## src/rtl/defines.sv

```systemverilog
// Shared definitions for the fetch/decode front end: datapath width, queue depth and the
// {pc, instruction} record carried between fetch and decode.
package defines;

  localparam int DATA_WIDTH        = 32;
  localparam int FETCH_QUEUE_DEPTH = 4;

  typedef struct packed {
    logic [DATA_WIDTH-1:0] pc;
    logic [DATA_WIDTH-1:0] instr;
  } fetch_entry_t;

endpackage

```

## src/rtl/fetch_queue.sv

```systemverilog
// Decoupling FIFO between fetch and decode; a redirect (flush) squashes every buffered entry.
// Optional same-cycle empty-queue bypass is enabled with the FETCH_QUEUE_BYPASS_EN macro.
module fetch_queue
  import defines::*;
#(
  parameter int DEPTH = FETCH_QUEUE_DEPTH
) (
  input  logic                         clk,
  input  logic                         rst,
  input  logic                         flush_i,
  input  logic                         push_valid_i,
  output logic                         push_ready_o,
  input  logic [DATA_WIDTH-1:0]        push_pc_i,
  input  logic [DATA_WIDTH-1:0]        push_instr_i,
  output logic                         pop_valid_o,
  input  logic                         pop_ready_i,
  output logic [DATA_WIDTH-1:0]        pop_pc_o,
  output logic [DATA_WIDTH-1:0]        pop_instr_o,
  output logic [$clog2(DEPTH+1)-1:0]   count_o
);

  localparam int PTR_W = $clog2(DEPTH);
  localparam int CNT_W = $clog2(DEPTH+1);

  fetch_entry_t     mem [DEPTH];
  logic [PTR_W-1:0] wptr;
  logic [PTR_W-1:0] rptr;
  logic [CNT_W-1:0] count;

  logic         empty;
  logic         full;
  logic         bypass;
  logic         push_fire;
  logic         pop_fire;
  logic         wr_en;
  logic         rd_en;
  fetch_entry_t head;

  assign empty = (count == '0);
  assign full  = (count == CNT_W'(DEPTH));

`ifdef FETCH_QUEUE_BYPASS_EN
  // Empty queue forwards the incoming entry straight to decode unless a redirect is in flight.
  assign bypass = empty && push_valid_i && !flush_i;
`else
  assign bypass = 1'b0;
`endif

  // Ready depends on occupancy only, so decode stalls never reach the PC enable combinationally.
  assign push_ready_o = !full;
  assign pop_valid_o  = !empty || bypass;
  assign head         = bypass ? fetch_entry_t'{pc: push_pc_i, instr: push_instr_i} : mem[rptr];
  assign pop_pc_o     = head.pc;
  assign pop_instr_o  = head.instr;
  assign count_o      = count;

  assign push_fire = push_valid_i && !full;
  assign pop_fire  = pop_valid_o && pop_ready_i;
  // A bypassed entry that decode takes immediately never touches storage or pointers.
  assign wr_en     = push_fire && !(bypass && pop_ready_i);
  assign rd_en     = pop_fire && !bypass;

  always_ff @(posedge clk or posedge rst) begin
    if (rst) begin
      wptr  <= '0;
      rptr  <= '0;
      count <= '0;
      for (int i = 0; i < DEPTH; i++) begin
        mem[i] <= '0;
      end
    end else if (flush_i) begin
      wptr  <= '0;
      rptr  <= '0;
      count <= '0;
    end else begin
      if (wr_en) begin
        mem[wptr] <= fetch_entry_t'{pc: push_pc_i, instr: push_instr_i};
        wptr      <= wptr + 1'b1;
      end
      if (rd_en) begin
        rptr <= rptr + 1'b1;
      end
      case ({wr_en, rd_en})
        2'b10:   count <= count + 1'b1;
        2'b01:   count <= count - 1'b1;
        default: count <= count;
      endcase
    end
  end

endmodule

```

## config.mk

```make
export PLATFORM = ihp-sg13g2
export DESIGN_NAME = fetch_queue
export DESIGN_NICKNAME = d
export VERILOG_FILES = /design/src/rtl/defines.sv /design/src/rtl/fetch_queue.sv
export SDC_FILE = /design/constraint.sdc
export NUM_CORES = 1
export LEC_CHECK = 0
export ABC_AREA = 1
export BUFFER_PORTS_ARGS = -buffer_cell sg13g2_buf_2
export CAP_MARGIN = 25
export CORE_MARGIN = 20
export CORE_UTILIZATION = 40
export DETAILED_ROUTE_END_ITERATION = 10
export SYNTH_ARGS = -nofsm -noshare
export SYNTH_HDL_FRONTEND = slang
export SYNTH_SLANG_ARGS = --single-unit
```

## constraint.sdc

```tcl
create_clock -name clk -period 6.3 [get_ports clk]
set_input_delay 0.315 -clock clk [delete_from_list [all_inputs] [get_ports clk]]
set_output_delay 0.315 -clock clk [all_outputs]
set_load 0.01 [all_outputs]
```

==> results.py, run 1 <==
metrics = {
    "status": {
        "run_status": "completed",
    },
    "timing": {
        "worst_slew_margin_rel": 0.817,
        "finalCritPeriodShare": 0.422,
        "setup_violations": 0,
        "finalWorstSetupSlack_ns": 3.64,
        "actual_slew_at_the_worst_max_slew_pin_ns": 0.458,
        "fanout_violations": 0,
        "grt_setup_unrepaired": "false",
        "final-max-slew-violation-count": 0,
        "finalClockSkew_ns": 0.00448,
        "min_period_ns": 2.66,
        "final.setup.tns_ns": 0,
        "final-hold-violation-count": 0,
        "max_freq_mhz": 376,
    },
    "die": {
        "die_width_microns": 275,
        "design.die.area_sq_mm": 0.0758,
        "std_cell_rows": 61,
        "placeableCoreArea_sq_mm": 0.0541,
        "tapCellCount": 0,
        "ios": 138,
        "dieHeight_microns": 275,
        "initial_core_util": 0.409,
    },
    "drt": {
        "detail_route_antenna_nets": 0,
        "drt_first_iter_violations": 421,
        "post_drt_wl_per_cell_microns": 27.3,
        "via_count_normalized_by_instance_count": 6.21,
        "wl_microns": 43200,
        "dr_total_vias": 9812,
        "detail_route.first_pass.iterations": 5,
        "post-route-drc-count": 0,
    },
    "run": {
        "cap_violations": 0,
    },
    "synth": {
        "synthMostInstantiatedCell": "sg13g2_nand2_1",
        "avgSynthCellArea_sq_um": 16.8,
        "post_synth_main_area_contributors": "sg13g2_dfrbpq_1 58%, sg13g2_nand2_1 13%, sg13g2_o21ai_1 11%",
        "ys_types": 20,
        "yosysTopAreaCellShare": 0.582,
        "synth_top_cell_by_area": "sg13g2_dfrbpq_1",
        "synth-warning-count": 1,
        "seq_area_frac_synth": 0.582,
        "ys_dominant_reg_cell": "sg13g2_dfrbpq_1",
        "synthTopCellsByCount": "397 x sg13g2_nand2_1, 263 x sg13g2_dfrbpq_1, 258 x sg13g2_o21ai_1, 130 x sg13g2_a21oi_1, 74 x sg13g2_inv_1",
        "synth_fp_nets": 1385,
        "syn-cell-area_sq_mm": 0.0222,
        "ys_seq_elements": 263,
        "synthesis.instances": 1316,
    },
    "placed_design": {
        "gp_routability_congestion": 0.502,
        "hpwl_microns": 33100,
        "buffer_ports.inserted": 137,
        "post-place-ws_ns": 3.92,
    },
    "global_routing": {
        "maximum_number_of_pins_on_one_net_before_global_route_repair": 9,
        "track_usage": 0.0739,
        "vias_in_the_first_global_route": 10100,
        "global_route.overflow_total": 0,
        "wire_length_of_the_first_global_routing_pass_microns": 68300,
        "antenna_violations_before_repair": 0,
    },
    "pwr": {
        "max-vdd-ir-drop_v": 0.00373,
        "leakagePower_nw": 1950,
        "power.density_mw_per_mm2": 233,
    },
    "cts": {
        "htree_levels": 3,
        "ctsResizeCount": 0,
        "total_setup_buffers_inserted_after_cts": 0,
        "cts.sink_count": 263,
        "cts_buffer_depth": 3,
        "clk_pin_slew_ns": 0.03,
        "clock_tree_from_tritoncts": "built",
        "cts_inserted_buffers": 42,
        "cell_at_the_root_of_the_clock_tree": "sg13g2_buf_8",
        "ctsHoldBuffers": 0,
        "insertion_delay_ns": 0.30,
    },
    "cells_and_area": {
        "finalNetCount": 1642,
        "areaGrowthSynthToFinish_pct": 13.8,
        "post_route_cells_drive_above_1_share": 0.121,
        "nFillCells": 3234,
        "insertedDiodeCount": 0,
    },
    "hold_path": {
        "hold_class": "in2reg",
        "worst_hold_startpoint": "flush_i",
        "min_path_cells": 2,
        "hold_path_end": "rptr[1]$_DFFE_PP0P_",
    },
    "worst_setup_path": {
        "startpoint_class": "register",
        "timing.critical_path.fanout_max": 8,
        "criticalPathCategory": "reg2out",
        "rr_endpoint": "mem[142]$_DFFE_PP0P_",
        "endpoint_kind": "output port",
        "r2r-start": "count_o[0]$_DFFE_PP0P_",
        "timing.critical_path.required_ns": 5.98,
        "rr_worst_depth": 9,
        "ff2ff_setup_slack_ns": 4.19,
        "timing.critical_path.arrival_ns": 2.35,
    },
}
-- placed cells by master, fill, tap and decap left out, drive strengths merged --
| cell type | n |
|---|---|
| a21oi | 131 |
| a22oi | 64 |
| buf | 366 |
| dfrbpq | 263 |
| inv | 75 |
| nand2 | 400 |
| nand2b | 2 |
| nand3 | 5 |
| nand4 | 2 |
| nor2 | 7 |
| nor2b | 1 |
| nor3 | 5 |
| o21ai | 258 |
-- state kept, by name, indices dropped and copies added (netlist names) --
name     count
rptr         2
mem        256
count_o      3
wptr         2
-- kinds of logic after synthesis --
logic type,count (synthesis),share of synthesized area
buf+inv,178,0.0872
simple gates,422,0.140
flops,263,0.582
compound gates,453,0.191
-- layer usage --
layer	track usage	routed length, microns	share of wire
Metal2	0.188	23800	0.55
Metal3	0.116	18700	0.43
Metal4	0	666	0.015
Metal5	0	0	0
-- through the flow --
step / instances / util / power [mW] / area [sq um] / hold slack, ns
after floorplan: 1316 / - / 3.98 / 22200 / 0.267
after global placement: 1529 / 0.428 / 4.33 / 23200 / 0.277
after detailed placement: 1529 / 0.428 / 4.37 / 23200 / 0.281
after CTS: 1579 / 0.466 / 5.90 / 25200 / 0.177
after global routing: 1579 / 0.466 / 6.13 / 25200 / 0.178
final: 1579 / 0.466 / 5.87 / 25200 / 0.202
-- critical path, cell delays in order (launching register included) --
cell	delay (ns)
sg13g2_dfrbpq_1	0.24
sg13g2_inv_1	0.17
sg13g2_buf_1	0.23
sg13g2_buf_1	0.21
sg13g2_buf_1	0.20
sg13g2_buf_1	0.19
sg13g2_buf_1	0.19
sg13g2_buf_1	0.16
sg13g2_buf_1	0.17
sg13g2_nand2_1	0.08
sg13g2_a22oi_1	0.10
sg13g2_buf_2	0.10
-- cell type report --
type	count	area, sq um	share of cell area
clock buffers	49	2030	0.0804
clock inverters	1	5.44	0.000216
multi-input cells	875	7340	0.291
flip-flops and latches	263	12900	0.511
repair buffers	317	2550	0.101
inverters	74	403	0.0160
-- report_power, final --
group          internal (mW)  switching, mW
combinational          0.419          0.602
sequential              3.10          0.213
clock                   1.02          0.504
-- worst max path at each step --
stage                                   endpoint           startpoint  slack [ns]
after floorplan           count_o[0]$_DFFE_PP0P_                  rst        1.34
after global placement               pop_pc_o[4]  rptr[0]$_DFFE_PP0P_        4.04
after detailed placement             pop_pc_o[2]  rptr[0]$_DFFE_PP0P_        3.92
after CTS                            pop_pc_o[2]  rptr[0]$_DFFE_PP0P_        3.56
after global routing                 pop_pc_o[0]  rptr[0]$_DFFE_PP0P_        3.36
final                                pop_pc_o[2]  rptr[0]$_DFFE_PP0P_        3.64
No activity file was read; power rests on OpenSTA's default activity.
==> inputs of run 2 (changes only) <==
==> constraint.sdc (replaced) <==
create_clock -name clk -period 2.44 [get_ports clk]
set_input_delay 0.122 -clock clk [delete_from_list [all_inputs] [get_ports clk]]
set_output_delay 0.122 -clock clk [all_outputs]
set_load 0.01 [all_outputs]
==> run 2 against run 1 <==
  * Combinational power rose to 2.6 times the previous value
  * First-iteration DRC count rose by 6.2%
  * Total power rose to 2.6 times the previous value
  * Global-route usage rose by 0.13 points
  * Critical path type unchanged
  * Highest routed layer unchanged
  * Cell count rose by 1.1%
  * Via count rose by 1.9%
  * Die area did not move
==> results.py, run 2 (same netlist as run 1, synthesis figures left out) <==
metrics = {
    "status": {
        "run_status": "completed",
    },
    "cts": {
        "ctsResizeCount": 0,
        "clock_tree_from_tritoncts": "built",
        "cts.sink_count": 263,
        "cts_buffer_depth": 3,
        "insertion_delay_ns": 0.30,
        "htree_levels": 3,
        "cts_inserted_buffers": 42,
        "total_setup_buffers_inserted_after_cts": 0,
        "ctsHoldBuffers": 1,
        "cell_at_the_root_of_the_clock_tree": "sg13g2_buf_8",
        "clk_pin_slew_ns": 0.03,
    },
    "worst_setup_path": {
        "path_common_cell": "sg13g2_buf_1",
        "crit_family": "buffers and inverters",
        "crit_path_top_delay_cell": "sg13g2_inv_1",
        "startpoint_class": "register",
        "endpoint_kind": "output port",
        "criticalPathCategory": "reg2out",
        "crit_path_cell_trace": "inv_1, buf_1, buf_1, buf_1, nand2_1, a22oi_1, buf_2",
        "critical_path.max_stage_delay_ns": 0.32,
        "timing.critical_path.required_ns": 2.32,
        "crit_buf_inv": 5,
        "timing.critical_path.arrival_ns": 1.84,
        "timing.critical_path.fanout_max": 8,
    },
    "timing": {
        "worst_slew_margin_rel": 0.703,
        "final-max-slew-violation-count": 0,
        "fanout_violations": 0,
        "setup_violations": 0,
        "grt_setup_unrepaired": "false",
        "final.setup.tns_ns": 0,
        "final-hold-violation-count": 0,
        "finalClockSkew_ns": 0.0107,
        "min_period_ns": 1.96,
        "actual_slew_at_the_worst_max_slew_pin_ns": 0.746,
        "max_freq_mhz": 510,
        "finalCritPeriodShare": 0.804,
    },
    "die": {
        "dieHeight_microns": 275,
        "ios": 138,
        "tapCellCount": 0,
        "design.die.area_sq_mm": 0.0758,
        "std_cell_rows": 61,
        "initial_core_util": 0.409,
        "placeableCoreArea_sq_mm": 0.0541,
        "die_width_microns": 275,
    },
    "global_routing": {
        "track_usage": 0.0753,
        "antenna_violations_before_repair": 0,
        "maximum_number_of_pins_on_one_net_before_global_route_repair": 9,
        "vias_in_the_first_global_route": 10400,
        "wire_length_of_the_first_global_routing_pass_microns": 69200,
        "global_route.overflow_total": 0,
    },
    "drt": {
        "detail_route.first_pass.iterations": 5,
        "wl_microns": 44400,
        "dr_total_vias": 9995,
        "post_drt_wl_per_cell_microns": 27.8,
        "detail_route_antenna_nets": 0,
        "via_count_normalized_by_instance_count": 6.26,
        "post-route-drc-count": 0,
        "drt_first_iter_violations": 447,
    },
    "pwr": {
        "power_switching_mw": 3.42,
        "power_switching_share": 0.225,
        "p_int_mw": 11.8,
        "power_mw": 15.2,
        "leakagePower_nw": 1950,
        "p_comb_frac": 0.176,
        "max-vdd-ir-drop_v": 0.0248,
        "p_seq_frac": 0.564,
        "clk_pwr_share": 0.261,
        "power.density_mw_per_mm2": 597,
    },
    "cells_and_area": {
        "post_route_cells_drive_above_1_share": 0.126,
        "finalNetCount": 1660,
        "nFillCells": 3165,
        "largest_register_ff_count": 256,
        "register_with_the_most_flip_flops": "mem",
        "areaGrowthSynthToFinish_pct": 14.7,
        "insertedDiodeCount": 0,
        "final_common_cell": "sg13g2_nand2_1",
        "layout.cells.most_common_list": "397 x sg13g2_nand2_1, 263 x sg13g2_dfrbpq_1, 258 x sg13g2_o21ai_1",
        "final_cells": 1597,
    },
    "placed_design": {
        "buffer_ports.inserted": 137,
        "numPlacedInstances": 1546,
        "hpwl_microns": 33700,
        "gp_routability_congestion": 0.507,
    },
    "run": {
        "cap_violations": 0,
    },
    "hold_path": {
        "hold_class": "in2reg",
    },
}
## run 2: cell types whose count changed in the layout (fill, tap and decap cells not counted), sizes merged
cell / delta
buf: +17
dlygate4sd3: +1
## run 2: area by class of cell
type,count,area (sq um),area share
Multi-Input combinational cell,875,7340,0.289
Inverter,74,408,0.0161
Sequential cell,263,12900,0.507
Clock inverter,1,5.44,0.000214
Timing Repair Buffer,335,2750,0.108
Clock buffer,49,2030,0.0797
## run 2: power by group through the flow
stage / clock [mW] / sequential [mW] / combinational (mW)
3_5_place_dp: 0 / 8.59 / 2.70
4_1_cts: 4.00 / 8.56 / 2.71
3_3_place_gp: 0 / 8.57 / 2.63
2_1_floorplan: 0 / 8.43 / 1.75
6_report: 3.96 / 8.55 / 2.66
5_1_grt: 4.14 / 8.66 / 3.05
## run 2: layer usage
| layer | vias to the layer above | global-route usage | wire, microns |
|---|---|---|---|
| Metal1 | 5172 | - | - |
| Metal2 | 4706 | 0.185 | 23700 |
| Metal3 | 117 | 0.121 | 20000 |
| Metal4 | 0 | 0.00124 | 687 |
| Metal5 | - | 0 | 0 |
## run 2: worst register-to-register path: stages, from the launching register on
cell and delay (ns):
sg13g2_dfrbpq_1 0.22, sg13g2_nor2_2 0.09, sg13g2_a21oi_2 0.18, sg13g2_nand4_1 0.66
sg13g2_buf_2 0.25, sg13g2_buf_1 0.15, sg13g2_o21ai_1 0.11
## run 2: worst paths after layout
path / from / end / slack (ns) / cells past startpoint
worst max-delay path: rptr[0]$_DFFE_PP0P_ / pop_instr_o[31] / 0.48 / 7
worst min-delay path: push_pc_i[5] / mem[101]$_DFFE_PP0P_ / 0.06 / 3
worst max register to register: count_o[0]$_DFFE_PP0P_ / mem[176]$_DFFE_PP0P_ / 0.66 / 6
worst min register to register: mem[128]$_DFFE_PP0P_ / mem[128]$_DFFE_PP0P_ / 0.29 / 2
max in group asynchronous: rst / mem[215]$_DFFE_PP0P_ / 1.50 / 6
min in group asynchronous: rst / mem[92]$_DFFE_PP0P_ / 0.18 / 3
## run 2: per-stage QoR
stage	utilization	setup WS [ns]	hold slack, ns	area, sq um
final	0.470	0.479	0.0603	25400
after global routing	0.470	0.262	0.0226	25400
after CTS	0.470	0.424	0.0244	25400
after detailed placement	0.432	0.600	0.281	23400
after global placement	0.432	0.688	0.278	23400
after floorplan	-	0.956	0.267	22200
==> inputs of run 3 (changes only) <==
==> constraint.sdc (replaced) <==
create_clock -name clk -period 1.6 [get_ports clk]
set_input_delay 0.08 -clock clk [delete_from_list [all_inputs] [get_ports clk]]
set_output_delay 0.08 -clock clk [all_outputs]
set_load 0.01 [all_outputs]
==> run 3 against run 2 <==
  * Total power increased by 53%
  * Setup slack worse by 0.31 ns
  * Via count increased by 0.24%
  * Sequential power up 52%
  * Utilization rose by 1.3 points
  * Register-to-register slack worse by 0.44 ns
  * Worst hold slack worse by 0.035 ns
  * Clock skew down 0.0036 ns
  * Die area unchanged
  * Wire length fell by 1.6%
  * Clock-buffer cell count unchanged
==> results.py, run 3 (same netlist as run 1, synthesis figures left out) <==
metrics = {
    "placed_design": {
        "hpwl_microns": 33200,
        "buffer_ports.inserted": 137,
        "dpl-instance-area_sq_mm": 0.0237,
        "gp_routability_congestion": 0.506,
    },
    "cts": {
        "clk_pin_slew_ns": 0.02,
        "cts_buffer_depth": 3,
        "cts.sink_count": 263,
        "clock_tree_from_tritoncts": "built",
        "htree_levels": 3,
        "cell_at_the_root_of_the_clock_tree": "sg13g2_buf_8",
        "insertion_delay_ns": 0.30,
        "cts_inserted_buffers": 42,
    },
    "cells_and_area": {
        "largest_register_ff_count": 256,
        "insertedDiodeCount": 0,
        "layout.cells.most_common_list": "397 x sg13g2_nand2_1, 261 x sg13g2_dfrbpq_1, 258 x sg13g2_o21ai_1",
        "register_with_the_most_flip_flops": "mem",
        "post_route_cells_drive_above_1_share": 0.152,
        "areaGrowthSynthToFinish_pct": 17.9,
        "finalNetCount": 1691,
        "final_area_sq_mm": 0.0261,
        "multi_input_area_sq_mm": 0.00734,
        "register_area_sq_mm": 0.0129,
        "final_common_cell": "sg13g2_nand2_1",
        "nFillCells": 3160,
    },
    "worst_setup_path": {
        "worstSetupEndpoint": "pop_instr_o[17]",
        "timing.critical_path.fanout_max": 8,
        "r2r-start": "count_o[0]$_DFFE_PP0P_",
        "criticalPathCategory": "reg2out",
        "startpoint": "rptr[1]$_DFFE_PP0P_",
        "rr_worst_depth": 7,
        "timing.critical_path.arrival_ns": 1.35,
        "rr_endpoint": "mem[181]$_DFFE_PP0P_",
        "timing.critical_path.required_ns": 1.52,
        "startpoint_class": "register",
        "endpoint_kind": "output port",
        "ff2ff_setup_slack_ns": 0.22,
    },
    "pwr": {
        "p_int_mw": 18.0,
        "power_switching_share": 0.224,
        "max-vdd-ir-drop_v": 0.0158,
        "power.density_mw_per_mm2": 890,
        "clk_pwr_share": 0.259,
        "p_seq_frac": 0.561,
        "p_comb_frac": 0.180,
        "leakagePower_nw": 1920,
        "power_switching_mw": 5.19,
        "power_mw": 23.2,
    },
    "timing": {
        "max_freq_mhz": 700,
        "final-hold-violation-count": 0,
        "setup_violations": 0,
        "fanout_violations": 0,
        "finalCritPeriodShare": 0.893,
        "actual_slew_at_the_worst_max_slew_pin_ns": 0.245,
        "final-max-slew-violation-count": 0,
        "worst_slew_margin_rel": 0.902,
        "finalClockSkew_ns": 0.00703,
        "grt_setup_unrepaired": "false",
        "final.setup.tns_ns": 0,
        "min_period_ns": 1.43,
    },
    "die": {
        "initial_core_util": 0.409,
        "ios": 138,
        "placeableCoreArea_sq_mm": 0.0541,
        "std_cell_rows": 61,
        "tapCellCount": 0,
        "design.die.area_sq_mm": 0.0758,
        "dieHeight_microns": 275,
        "die_width_microns": 275,
    },
    "run": {
        "cap_violations": 0,
    },
    "drt": {
        "route.layer.metal2.wl_microns": 23700,
        "wl_metal4_microns": 801,
        "dr_total_vias": 10000,
        "detail_route.first_pass.iterations": 5,
        "via_count_normalized_by_instance_count": 6.15,
        "post_drt_wl_per_cell_microns": 26.9,
        "detail_route_antenna_nets": 0,
        "post-route-drc-count": 0,
        "wl_microns": 43700,
        "top_layer": "Metal4",
        "metal3_wirelength_microns": 19200,
        "drt_first_iter_violations": 411,
    },
    "global_routing": {
        "track_usage": 0.0747,
        "antenna_violations_before_repair": 0,
        "global_route.overflow_total": 0,
        "vias_in_the_first_global_route": 10300,
        "maximum_number_of_pins_on_one_net_before_global_route_repair": 9,
        "wire_length_of_the_first_global_routing_pass_microns": 68400,
    },
    "status": {
        "run_status": "completed",
    },
    "hold_path": {
        "hold_class": "in2reg",
    },
}
[run 3: cell type report]
class / count / share of cell area
clock buffer: 49 / 0.0776
clock inverter: 1 / 0.000208
inverter: 74 / 0.0158
multi-input combinational: 875 / 0.281
sequential: 263 / 0.493
timing repair buffer: 366 / 0.132
[run 3: power groups by stage]
stage               logic (mW)  registers, mW  clock network (mW)
finish                    4.19           13.0                6.01
global placement          4.08           13.1                   0
detailed placement        4.18           13.1                   0
global route              4.77           13.2                6.30
CTS                       4.24           13.0                6.07
floorplan                 2.67           12.9                   0
[run 3: per-stage QoR]
step / hold slack (ns) / util / setup slack, ns / std cells
after floorplan: 0.231 / - / 0.158 / 1316
after global placement: 0.266 / 0.437 / 0.285 / 1554
after detailed placement: 0.271 / 0.437 / 0.236 / 1554
after CTS: 0.000289 / 0.481 / 0.0305 / 1625
after global routing: 0.00140 / 0.483 / 0.0126 / 1628
final: 0.0258 / 0.483 / 0.171 / 1628
[run 3: worst max-delay path, stage by stage, from the launching register on]
cell and delay, ns:
sg13g2_dfrbpq_2 0.24, sg13g2_buf_2 0.15, sg13g2_buf_2 0.16, sg13g2_buf_1 0.19, sg13g2_a21oi_1 0.07, sg13g2_a22oi_1 0.11
sg13g2_buf_2 0.12
[run 3: layer usage]
| layer | global-route usage | up-vias |
|---|---|---|
| Metal1 | - | 5231 |
| Metal4 | 0 | 0 |
| Metal2 | 0.187 | 4660 |
| Metal5 | 0 | - |
| Metal3 | 0.119 | 128 |
[run 3: worst min-delay path by stage]
stage | start | endpoint | depth (start not counted)
after CTS | push_pc_i[21] | mem[117]$_DFFE_PP0P_ | 3
after global routing | push_pc_i[2] | mem[98]$_DFFE_PP0P_ | 3
after detailed placement | flush_i | rptr[0]$_DFFE_PP0P_ | 2
after global placement | flush_i | rptr[0]$_DFFE_PP0P_ | 2
final | push_instr_i[30] | mem[30]$_DFFE_PP0P_ | 3
after floorplan | push_pc_i[8] | mem[168]$_DFFE_PP0P_ | 2
[run 3: timing repair]
| item | 4_1_cts | 5_1_grt |
|---|---|---|
| resized for setup | 4 | 9 |
| endpoints found under the setup margin | 12 | 34 |
| setup buffers | 0 | 0 |
| hold buffers | 21 | 3 |
| pin swaps | 0 | 1 |
| hold endpoints to repair | 43 | 4 |
